<file path="src/rtl/dmem_wbuf.sv">
// Posted write buffer and single-port SRAM arbiter for the RV32IM data-memory port.
// Loads win the port unless the buffer is full or the load hits a buffered store.
module dmem_wbuf #(
  parameter int unsigned DEPTH = 4,
  parameter int unsigned AW    = 14
) (
  input  logic          clk,
  input  logic          resetb,
  input  logic          dmem_wready,
  output logic          dmem_wvalid,
  input  logic [31:0]   dmem_waddr,
  input  logic [31:0]   dmem_wdata,
  input  logic [3:0]    dmem_wstrb,
  input  logic          dmem_rready,
  output logic          dmem_rvalid,
  input  logic [31:0]   dmem_raddr,
  output logic          dmem_rresp,
  output logic [31:0]   dmem_rdata,
  output logic          mem_en,
  output logic [3:0]    mem_we,
  output logic [AW-1:0] mem_addr,
  output logic [31:0]   mem_wdata,
  input  logic [31:0]   mem_rdata,
  output logic          wbuf_empty
);

  localparam int unsigned PW = $clog2(DEPTH);
  localparam int unsigned CW = PW + 1;

  logic [AW-1:0] addr_q [DEPTH];
  logic [31:0]   data_q [DEPTH];
  logic [3:0]    strb_q [DEPTH];

  logic [PW-1:0] wr_ptr_q, wr_ptr_d;
  logic [PW-1:0] rd_ptr_q, rd_ptr_d;
  logic [CW-1:0] count_q, count_d;
  logic          pending_q;
  logic [31:0]   hold_q;

  logic [AW-1:0] waddr_w, raddr_w;
  logic          full, empty, w_acc, push, pop, hit;
  logic [PW-1:0] off;

  assign waddr_w = dmem_waddr[AW+1:2];
  assign raddr_w = dmem_raddr[AW+1:2];

  // Address bits outside the word index alias by design.
  logic unused_addr_bits;
  assign unused_addr_bits = ^{dmem_waddr[31:AW+2], dmem_waddr[1:0],
                              dmem_raddr[31:AW+2], dmem_raddr[1:0]};

  assign full        = (count_q == CW'(DEPTH));
  assign empty       = (count_q == '0);
  assign wbuf_empty  = empty;
  assign dmem_wvalid = !full;
  assign w_acc       = dmem_wready && !full;
  assign push        = w_acc && (dmem_wstrb != 4'h0);

  // Entry i is live when its distance from the head is below the count.
  always_comb begin
    hit = w_acc && (waddr_w == raddr_w);
    off = '0;
    for (int unsigned i = 0; i < DEPTH; i++) begin
      off = PW'(i) - rd_ptr_q;
      if (({1'b0, off} < count_q) && (addr_q[i] == raddr_w)) begin
        hit = 1'b1;
      end
    end
  end

  assign dmem_rvalid = dmem_rready && !hit && !full;

  always_comb begin
    mem_en    = 1'b0;
    mem_we    = '0;
    mem_addr  = '0;
    mem_wdata = '0;
    pop       = 1'b0;
    if (full || (!dmem_rvalid && !empty)) begin
      mem_en    = 1'b1;
      mem_we    = strb_q[rd_ptr_q];
      mem_addr  = addr_q[rd_ptr_q];
      mem_wdata = data_q[rd_ptr_q];
      pop       = 1'b1;
    end else if (dmem_rvalid) begin
      mem_en   = 1'b1;
      mem_addr = raddr_w;
    end
  end

  always_comb begin
    wr_ptr_d = push ? wr_ptr_q + 1'b1 : wr_ptr_q;
    rd_ptr_d = pop  ? rd_ptr_q + 1'b1 : rd_ptr_q;
    count_d  = count_q + CW'(push) - CW'(pop);
  end

  always_ff @(posedge clk or negedge resetb) begin
    if (!resetb) begin
      wr_ptr_q  <= '0;
      rd_ptr_q  <= '0;
      count_q   <= '0;
      pending_q <= 1'b0;
      hold_q    <= '0;
    end else begin
      wr_ptr_q  <= wr_ptr_d;
      rd_ptr_q  <= rd_ptr_d;
      count_q   <= count_d;
      pending_q <= dmem_rvalid;
      if (pending_q) begin
        hold_q <= mem_rdata;
      end
    end
  end

  // Payload storage needs no reset; liveness is tracked by the pointers.
  always_ff @(posedge clk) begin
    if (push) begin
      addr_q[wr_ptr_q] <= waddr_w;
      data_q[wr_ptr_q] <= dmem_wdata;
      strb_q[wr_ptr_q] <= dmem_wstrb;
    end
  end

  assign dmem_rresp = pending_q;
  assign dmem_rdata = pending_q ? mem_rdata : hold_q;

endmodule

</file>
<file path="config.mk">
export PLATFORM = asap7
export DESIGN_NAME = dmem_wbuf
export DESIGN_NICKNAME = d
export VERILOG_FILES = /design/src/rtl/dmem_wbuf.sv
export SDC_FILE = /design/constraint.sdc
export NUM_CORES = 1
export LEC_CHECK = 0
export BUFFER_PORTS_ARGS = -buffer_cell BUFx2_ASAP7_75t_R
export CAP_MARGIN = 20
export CELL_PAD_IN_SITES_DETAIL_PLACEMENT = 2
export CELL_PAD_IN_SITES_GLOBAL_PLACEMENT = 2
export CORE_UTILIZATION = 37
export CORNER = BC
export DETAILED_ROUTE_END_ITERATION = 10
export PLACE_DENSITY_LB_ADDON = 0.3
export SYNTH_ARGS = -nofsm -noshare
export SYNTH_HDL_FRONTEND = slang
export SYNTH_SLANG_ARGS = --single-unit
</file>
<file path="constraint.sdc">
# times in ps, capacitances in fF
create_clock -name clk -period 390 [get_ports clk]
set_input_delay 58.5 -clock clk [delete_from_list [all_inputs] [get_ports clk]]
set_output_delay 58.5 -clock clk [all_outputs]
set_load 1 [all_outputs]
</file>
==> results.sh, run 1 <==
export IMPL_crit_type="flop to primary output"
export IMPL_maxCapViolCount=0
export IMPL_worstPathArrival_ps=330
export IMPL_grt_pass1_wl_um=6260
export IMPL_highest_layer="M5"
export IMPL_path_cells="BUFx3, BUFx6f, BUFx16f, OA211x2, OA21x2, BUFx2"
export IMPL_fin_crit_sh_pct=99.7
export IMPL_worstSetupEndpointType="primary output"
export IMPL_ys_ff_latch=240
export IMPL_vias=12100
export IMPL_ys_seq_area_share_pct=41.6
export IMPL_port_buffers=186
export IMPL_ant_nets=0
export IMPL_hold_viol_final=0
export IMPL_power_density_nw_per_um2=29200
export IMPL_syn_cell_area_um2=177
export IMPL_syn_inst=1352
export IMPL_routed_wl_um=4170
export IMPL_place_gp_congestion=0.520
export IMPL_worstSetupStartpointType="flop"
export IMPL_place_inst=1651
export IMPL_dp_hpwl_um=2820
export IMPL_clockRootBuffer="BUFx8"
export IMPL_holdBufCountCts=0
export IMPL_dpl_worst_slack_ps=24.5
export IMPL_drive_above_1_share_pct=35.1
export IMPL_wl_m2_um=1720
export IMPL_worst_slew_pin_slew_ps=222
export IMPL_drt_iter0_drc=222
export IMPL_status="finished, final reports clean"
export IMPL_layout_setup_ws_ps=1.36
export IMPL_grt_max_degree=106
export IMPL_drv_slew=0
export IMPL_firstDrtPassIters=4
export IMPL_tritoncts_num_sinks=240
export IMPL_syn_avg_cell_area_um2=0.131
export IMPL_worstReg2RegStart="addr_q[0][3]"
export IMPL_htreeDepth=1
export IMPL_path_buf_inv=4
export IMPL_n_fill_cell=2867
export IMPL_fin_cells=1711
export IMPL_routed_wl_m4_um=246
export IMPL_grt_pass1_vias=11800
export IMPL_area_delta_synth_final_pct=13.6
export IMPL_worstPathRequired_ps=332
export IMPL_cpLargestDelayFamily="buffers and inverters"
export IMPL_n_antenna_cell=0
export IMPL_synth_distinct_cells=39
export IMPL_initial_core_util_pct=37.5
export IMPL_slew_headroom_pct=30.7
export IMPL_setup_violations=0
export IMPL_clk_latency_ps=65
export IMPL_grt_overflow_total=0
export IMPL_num_nets_final=1679
export IMPL_power_leakage_uw=0.120
export IMPL_die_x_um=23.8
export IMPL_ios=223
export IMPL_die_h_um=23.8
export IMPL_ir_drop_mv=8.11
export IMPL_clock_fmax_ghz=2.57
export IMPL_skew_ps=6.25
export IMPL_yosys_area_top_type="DFFHQNx1"
export IMPL_yosys_area_top_type_share_pct=33.0
export IMPL_period_needed_ps=389
export IMPL_m3WireLength_um=2020
export IMPL_route_detailed_wl_per_inst_um=2.44
export IMPL_yosys_warnings=1
export IMPL_critPathSlowestCell="DFFASRHQNx1"
export IMPL_worstPathMaxFanout=74
export IMPL_numCtsBuffers=15
export IMPL_clk_transition_reported_paths_ps=14
export IMPL_core_um2=471
export IMPL_cts_tree="done"
export IMPL_dieArea_um2=569
export IMPL_ys_top_cells_by_area="DFFHQNx1 (33%), AO21x1 (11%), NOR2x1 (11%)"
export IMPL_worstSetupStartpoint="rd_ptr_q[1]"
export IMPL_multi_input_area_um2=89.9
export IMPL_layout_common_cells="AO21x1 (213), NOR2x1 (212), DFFHQNx1 (200)"
export IMPL_via_per_inst=7.05
export IMPL_hp_class="input pin to flop"
export IMPL_num_rows=80
export IMPL_final_common_cell="AO21x1"
export IMPL_route_detailed_drc=0
export IMPL_setup_tns_final_ps=0
export IMPL_critical_path_max_stage_delay_ps=55
export IMPL_grtUsageTotal_pct=8.59
export IMPL_min_from="mem_rdata[16]"
export IMPL_rsz0062_at_grt="yes"
export IMPL_regArea_um2=73.5
export IMPL_clk_path_buf_depth=3
==> cells in the mapped netlist, drive strengths merged <==
library cell / number
AND4: 5
AO22: 1
OA211: 100
OAI22: 1
MAJ: 1
AND3: 5
FA: 1
AO33: 1
XNOR2: 69
OA33: 1
OR3: 7
TIEHI: 1
INV: 107
AND2: 6
OR5: 4
DFFHQN: 200
NAND2: 142
NOR3: 2
OAI21: 18
DFFASRHQN: 40
AOI211: 1
AO211: 1
OR2: 7
OR4: 10
BUF: 110
AND5: 1
AO21: 213
NOR2: 214
OA21: 71
XOR2: 8
AOI21: 3
AO221: 1
==> worst min-delay path: stages <==
cell and delay (ps):
BUFx2 11, NAND2x1 7, OAI21x1 7
==> kinds of logic (layout without fill, tap and decap cells) <==
| group | count (synthesis) | after routing | share of synthesized area (%) |
|---|---|---|---|
| AO/OA/AOI/OAI | 412 | 412 | 23.3 |
| AND/OR/NAND/NOR | 403 | 403 | 20.3 |
| adder cells (fa/ha/maj) | 2 | 2 | 0.190 |
| other | 1 | 40 | 0.0248 |
| XOR/XNOR | 77 | 77 | 6.99 |
| flip-flops | 240 | 240 | 41.6 |
| buffers and inverters | 217 | 377 | 7.57 |
==> per-layer routing <==
metal / track usage, % / up-vias
M7: 0 / -
M6: 0 / 0
M5: 2.29 / 0
M4: 1.87 / 128
M3: 18.0 / 372
M2: 19.5 / 6803
M1: - / 4767
==> state kept, by name, indices dropped and copies added (netlist names) <==
| signal | cells |
|---|---|
| addr_q | 56 |
| count_q | 3 |
| data_q | 128 |
| dmem_rresp | 1 |
| hold_q | 32 |
| rd_ptr_q | 2 |
| strb_q | 16 |
| wr_ptr_q | 2 |
==> repair_timing <==
action | CTS | global route
setup buffers | 3 | 27
cloned | 0 | 3
pin swaps | 0 | 11
resized for setup | 5 | 23
setup endpoints to repair | 51 | 50
==> final timing paths <==
| check | to | slack [ps] | depth (start not counted) |
|---|---|---|---|
| worst max-delay path | mem_wdata[23] | 1 | 6 |
| worst min-delay path | hold_q[16] | 6 | 3 |
| worst max register to register | count_q[2] | 89 | 11 |
| worst min register to register | hold_q[25] | 37 | 1 |
| max in group asynchronous | wr_ptr_q[1] | 341 | 1 |
| min in group asynchronous | hold_q[23] | 17 | 1 |
==> per-stage QoR <==
stage | util (%) | hold slack [ps] | total power, uW | instance area (um^2)
floorplan | - | 37.1 | 4580 | 178
global placement | 40.5 | 36.4 | 5020 | 191
detailed placement | 40.5 | 37.5 | 5060 | 191
CTS | 41.8 | 2.16 | 5780 | 197
global route | 42.6 | 1.83 | 6090 | 201
finish | 42.6 | 5.93 | 5860 | 201
==> area by class of cell <==
class / count / area share, %
inverter: 107 / 2.38
timing repair buffer: 244 / 10.2
clock inverter: 4 / 0.160
sequential: 240 / 36.6
tie: 40 / 0.872
multi-input combinational: 894 / 44.8
clock buffer: 22 / 2.58
tap: 160 / 2.33
==> power breakdown <==
part | total (uW) | leakage, uW | switching (uW) | internal [uW]
combinational | 3000 | 0.0794 | 1310 | 1690
clock | 703 | 0.00522 | 337 | 367
sequential | 2160 | 0.0359 | 398 | 1760
Power figures use the tool's default switching activity.
==> inputs of run 2 (changes only) <==
==> constraint.sdc (replaced) <==
# times in ps, capacitances in fF
create_clock -name clk -period 390 [get_ports clk]
set_input_delay 19.5 -clock clk [delete_from_list [all_inputs] [get_ports clk]]
set_output_delay 19.5 -clock clk [all_outputs]
set_load 1 [all_outputs]
==> run 2 against run 1 <==
Compared with the run above:
- sequential power is essentially flat
- sequential share of layout area shrank 3.0 points
- combinational power grew 3%
- non-clock buffer count grew 261
- first-iteration DRC count grew 25%
- worst setup slack gained 16 ps
- cell count grew 15%
- critical path type unchanged
- critical endpoint is now mem_addr[12]
- largest power group unchanged
==> results.sh, run 2 (synthesized netlist as in run 1, its figures left out) <==
export IMPL_num_rows=80
export IMPL_clk_path_buf_depth=3
export IMPL_clock_fmax_ghz=2.69
export IMPL_area_delta_synth_final_pct=23.6
export IMPL_numCtsBuffers=15
export IMPL_path_cells="INVx1, AO21x1, AO221x1, AO211x2, AND4x1, BUFx6f, NOR2x1, AO21x1, BUFx2"
export IMPL_place_gp_congestion=0.522
export IMPL_clk_latency_ps=63
export IMPL_worstSetupStartpoint="rd_ptr_q[1]"
export IMPL_fin_crit_sh_pct=95.4
export IMPL_m3WireLength_um=2410
export IMPL_layout_common_cells="BUFx2 (477), AO21x1 (213), NOR2x1 (213)"
export IMPL_skew_ps=4.73
export IMPL_routed_wl_m4_um=288
export IMPL_min_from="dmem_waddr[4]"
export IMPL_port_buffers=186
export IMPL_ios=223
export IMPL_reg_largest_list="data_q (128), addr_q (56), hold_q (32)"
export IMPL_firstDrtPassIters=4
export IMPL_multi_input_area_um2=89.7
export IMPL_p_seq_share_pct=36.1
export IMPL_regArea_um2=73.5
export IMPL_worstPathRequired_ps=371
export IMPL_clk_transition_reported_paths_ps=14
export IMPL_top_register="data_q"
export IMPL_cts_tree="done"
export IMPL_drv_slew=0
export IMPL_period_needed_ps=372
export IMPL_p_clk_share_pct=12.6
export IMPL_die_x_um=23.8
export IMPL_worstPathMaxFanout=35
export IMPL_num_nets_final=1940
export IMPL_grt_pass1_wl_um=7220
export IMPL_routed_wl_um=4690
export IMPL_setup_tns_final_ps=0
export IMPL_tritoncts_num_sinks=240
export IMPL_power_density_nw_per_um2=27600
export IMPL_initial_core_util_pct=37.5
export IMPL_grt_pass1_vias=13400
export IMPL_route_detailed_wl_per_inst_um=2.38
export IMPL_rsz0062_at_grt="no"
export IMPL_dp_hpwl_um=2820
export IMPL_hold_viol_final=0
export IMPL_dpl_worst_slack_ps=58.3
export IMPL_grt_overflow_total=0
export IMPL_hp_class="input pin to flop"
export IMPL_grt_max_degree=85
export IMPL_layout_setup_ws_ps=17.8
export IMPL_power_leakage_uw=0.130
export IMPL_grtUsageTotal_pct=9.91
export IMPL_ir_drop_mv=8.45
export IMPL_setup_violations=0
export IMPL_p_sw_share_pct=34.8
export IMPL_ant_nets=0
export IMPL_p_sw_uw=2090
export IMPL_worst_slew_pin_slew_ps=183
export IMPL_status="finished, final reports clean"
export IMPL_dieArea_um2=569
export IMPL_final_core_util_pct=46.3
export IMPL_critPathSlowestCell="DFFASRHQNx1"
export IMPL_route_detailed_drc=0
export IMPL_clockRootBuffer="BUFx8"
export IMPL_core_um2=471
export IMPL_combPwrFrac_pct=51.3
export IMPL_n_fill_cell=3159
export IMPL_die_h_um=23.8
export IMPL_vias=13300
export IMPL_htreeDepth=1
export IMPL_path_buf_inv=3
export IMPL_final_common_cell="BUFx2"
export IMPL_internal_power_uw=3920
export IMPL_worstPathArrival_ps=353
export IMPL_maxCapViolCount=0
export IMPL_largest_reg_flops=128
export IMPL_slew_headroom_pct=42.8
export IMPL_wl_m2_um=1850
export IMPL_crit_type="flop to primary output"
export IMPL_critical_path_max_stage_delay_ps=65
export IMPL_n_antenna_cell=0
export IMPL_via_per_inst=6.74
export IMPL_drt_iter0_drc=277
export IMPL_path_common_cell="AO21x1"
export IMPL_drive_above_1_share_pct=44.2
export IMPL_worstSetupStartpointType="flop"
export IMPL_worstSetupEndpointType="primary output"
export IMPL_cpLargestDelayFamily="compound AO/OA/AOI/OAI gates"
export IMPL_worstReg2RegStart="addr_q[3][0]"
-- run 2: cell count changes in the layout (fill, tap and decap cells not counted), sizes merged --
cell  delta
BUF    +260
-- run 2: path summary, 6_finish.rpt --
path	cells past startpoint	slack, ps	endpoint
max in group asynchronous	5	340	hold_q[21]
min in group asynchronous	5	8	rd_ptr_q[0]
hold / removal	4	3	addr_q[3][2]
setup / recovery	9	18	mem_addr[12]
setup reg to reg	10	79	count_q[2]
hold reg to reg	1	39	hold_q[16]
-- run 2: stage by stage --
stage | total power (uW) | instances | cell area, um^2 | hold WS [ps]
after floorplan | 4580 | 1391 | 178 | 2.60
after detailed placement | 5050 | 1649 | 191 | 34.5
after global placement | 5010 | 1649 | 191 | 34.1
after global routing | 6250 | 1971 | 218 | 0.244
final | 6010 | 1971 | 218 | 2.52
after CTS | 6000 | 1964 | 218 | 0.0182
-- run 2: what timing repair did --
action / in CTS / in global routing
endpoints found under the hold margin: 272 / 1
hold buffers: 289 / 1
setup buffers: 1 / 6
endpoints found under the setup margin: 11 / 27
gates resized for setup: 0 / 0
-- run 2: worst register-to-register path, stage by stage, from the launching register on --
cell	delay, ps
DFFHQNx1	45
XNOR2x2	29
OR4x1	29
OR5x1	42
OR3x1	24
AND4x1	21
BUFx6f	24
XNOR2x2	28
NOR2x1	10
FAx1	20
XNOR2x2	25
-- run 2: per-layer routing --
metal / track usage [%] / vias to the layer above / part of all wire (%)
M6: 0 / 0 / 0
M3: 22.1 / 439 / 51
M5: 1.77 / 0 / 3.0
M7: 0 / - / 0
M2: 22.0 / 7439 / 39
M4: 2.00 / 123 / 6.1
M1: - / 5288 / -
-- run 2: power by group through the flow --
stage	Combinational, uW	Clock (uW)	Sequential (uW)
final	3090	756	2170
after global routing	3250	794	2200
after floorplan	2430	0	2150
after detailed placement	2830	0	2210
after CTS	3050	768	2180
after global placement	2810	0	2200
-- run 2: cell type report --
type	count	area share, %
multi-input cells	894	41.1
flip-flops and latches	240	33.7
repair buffers	505	17.4
clock buffers	21	2.61
inverters	107	2.18
well taps	160	2.14
tie cells	40	0.801
clock inverters	4	0.134
==> inputs of run 3 (changes only) <==
==> constraint.sdc (replaced) <==
# times in ps, capacitances in fF
create_clock -name clk -period 390 [get_ports clk]
set_input_delay 78 -clock clk [delete_from_list [all_inputs] [get_ports clk]]
set_output_delay 78 -clock clk [all_outputs]
set_load 1 [all_outputs]
==> run 3 against run 2 <==
Compared with the run above:
- sequential share of layout area rose by 2.5 points
- utilization fell by 3.3 points
- clock-buffer cell count rose by 3
- worst setup slack got worse by 27 ps
- worst hold slack improved by 23 ps
- the run now ends with negative setup slack unresolved
- register-to-register slack got worse by 10 ps
- cell area fell by 7.0%
- total power fell by 0.38%
- largest power group unchanged
==> results.sh, run 3 (synthesized netlist as in run 1, its figures left out) <==
export IMPL_status="finished, violations left"
export IMPL_violations="negative setup slack"
export IMPL_critical_path_max_stage_delay_ps=47
export IMPL_dieArea_um2=569
export IMPL_grt_overflow_total=0
export IMPL_clock_fmax_ghz=2.51
export IMPL_numCtsBuffers=15
export IMPL_period_needed_ps=399
export IMPL_path_cells="XNOR2x2, OR4x1, OR3x1, OA33x2, AND4x2, NOR2x2, BUFx6f, OA21x2, BUFx3"
export IMPL_fin_cells=1724
export IMPL_worstSetupStartpointType="flop"
export IMPL_clk_path_buf_depth=3
export IMPL_power_density_nw_per_um2=29500
export IMPL_maxCapViolCount=0
export IMPL_rsz0062_at_grt="yes"
export IMPL_dp_hpwl_um=2860
export IMPL_initial_core_util_pct=37.5
export IMPL_worstPathArrival_ps=321
export IMPL_final_common_cell="AO21x1"
export IMPL_top_register="data_q"
export IMPL_place_inst=1669
export IMPL_skew_ps=7.54
export IMPL_n_antenna_cell=0
export IMPL_largest_reg_flops=128
export IMPL_cts_tree="done"
export IMPL_area_delta_synth_final_pct=14.9
export IMPL_r2r_slack_ps=69
export IMPL_clk_latency_ps=64
export IMPL_port_buffers=186
export IMPL_vias=12200
export IMPL_worstPathRequired_ps=312
export IMPL_multi_input_area_um2=89.9
export IMPL_drive_above_1_share_pct=35.5
export IMPL_holdBufCountCts=0
export IMPL_grtUsageTotal_pct=8.86
export IMPL_reg_largest_list="data_q (128), addr_q (56), hold_q (32)"
export IMPL_slew_headroom_pct=52.9
export IMPL_num_nets_final=1693
export IMPL_final_core_util_pct=43.1
export IMPL_core_um2=471
export IMPL_regArea_um2=73.5
export IMPL_setup_violations=48
export IMPL_grt_pass1_wl_um=6450
export IMPL_n_fill_cell=2886
export IMPL_clk_transition_reported_paths_ps=15
export IMPL_routed_wl_um=4270
export IMPL_path_buf_inv=2
export IMPL_grt_pass1_vias=12100
export IMPL_route_detailed_wl_per_inst_um=2.48
export IMPL_grt_max_degree=75
export IMPL_route_detailed_drc=0
export IMPL_drv_slew=0
export IMPL_place_gp_congestion=0.528
export IMPL_ios=223
export IMPL_clockRootBuffer="BUFx8"
export IMPL_hold_viol_final=0
export IMPL_crit_type="flop to primary output"
export IMPL_ir_drop_mv=11.6
export IMPL_hp_class="input pin to flop"
export IMPL_drt_iter0_drc=231
export IMPL_worstSetupEndpointType="primary output"
export IMPL_layout_setup_ws_ps=-8.90
export IMPL_htreeDepth=1
export IMPL_power_leakage_uw=0.123
export IMPL_worstPathMaxFanout=8
export IMPL_worst_slew_pin_slew_ps=151
export IMPL_die_h_um=23.8
export IMPL_die_x_um=23.8
export IMPL_firstDrtPassIters=4
export IMPL_cpLargestDelayFamily="simple AND/OR/NAND/NOR gates"
export IMPL_ant_nets=0
export IMPL_fin_crit_sh_pct=102
export IMPL_hold_slack_ps=25.1
export IMPL_num_rows=80
export IMPL_layout_common_cells="AO21x1 (213), NOR2x1 (212), DFFHQNx1 (200)"
export IMPL_critPathSlowestCell="DFFHQNx1"
export IMPL_via_per_inst=7.09
export IMPL_tritoncts_num_sinks=240
[run 3: timing repair]
action / in CTS / in global routing
gates cloned: 3 / 2
endpoints found under the setup margin: 51 / 51
setup buffers: 20 / 5
pin swaps: 7 / 11
resized for setup: 49 / 7
[run 3: cell type report]
type,instances,share of cell area [%]
Clock buffer,24,3.19
Sequential cell,240,36.2
Tap cell,160,2.30
Inverter,107,2.35
Multi-Input combinational cell,894,44.3
Timing Repair Buffer,258,10.7
Clock inverter,1,0.0575
Tie cell,40,0.862
[run 3: power by group]
group | internal [uW] | leakage (uW) | switching, uW
Combinational | 1710 | 0.0806 | 1330
Clock | 467 | 0.00648 | 341
Sequential | 1760 | 0.0359 | 392
Total | 3930 | 0.123 | 2060
[run 3: per-layer routing]
layer | part of all wire (%) | up-vias | GRT usage [%] | routed length, um
M5 | 4.1 | 2 | 2.38 | 177
M3 | 48 | 435 | 18.4 | 2070
M1 | - | 4794 | - | -
M2 | 41 | 6868 | 20.5 | 1760
M7 | 0 | - | 0 | 0
M4 | 6.1 | 128 | 1.79 | 261
M6 | 0 | 0 | 0 | 0
[run 3: through the flow]
stage               power (uW)  worst slack (ps)  instance area [um^2]  TNS, ps
floorplan                 4580              21.6                   178        0
global placement          5040             -2.19                   192    -12.0
detailed placement        5080             -1.01                   192    -1.92
CTS                       6000             -11.4                   202     -411
global route              6230             -20.6                   203     -854
finish                    5990             -8.90                   203     -247
[run 3: path summary, 6_finish.rpt]
path                               start       endpoint  depth (start not counted)
max                         addr_q[1][2]  mem_wdata[19]                          9
min                        mem_rdata[21]     hold_q[21]                          3
max reg2reg                  rd_ptr_q[1]     count_q[1]                         12
min reg2reg                   hold_q[21]     hold_q[21]                          1
max in group asynchronous         resetb     count_q[0]                          1
min in group asynchronous         resetb     hold_q[23]                          1
[run 3: worst reg2reg max path: cells and delay by family, from the launching register on]
family / cells / stage delay, ps
buffers and inverters: 6 / 106
AO/OA/AOI/OAI: 2 / 50
flip-flops: 1 / 49
AND/OR/NAND/NOR: 2 / 42
adder cells (fa/ha/maj): 1 / 30
XOR/XNOR: 1 / 27
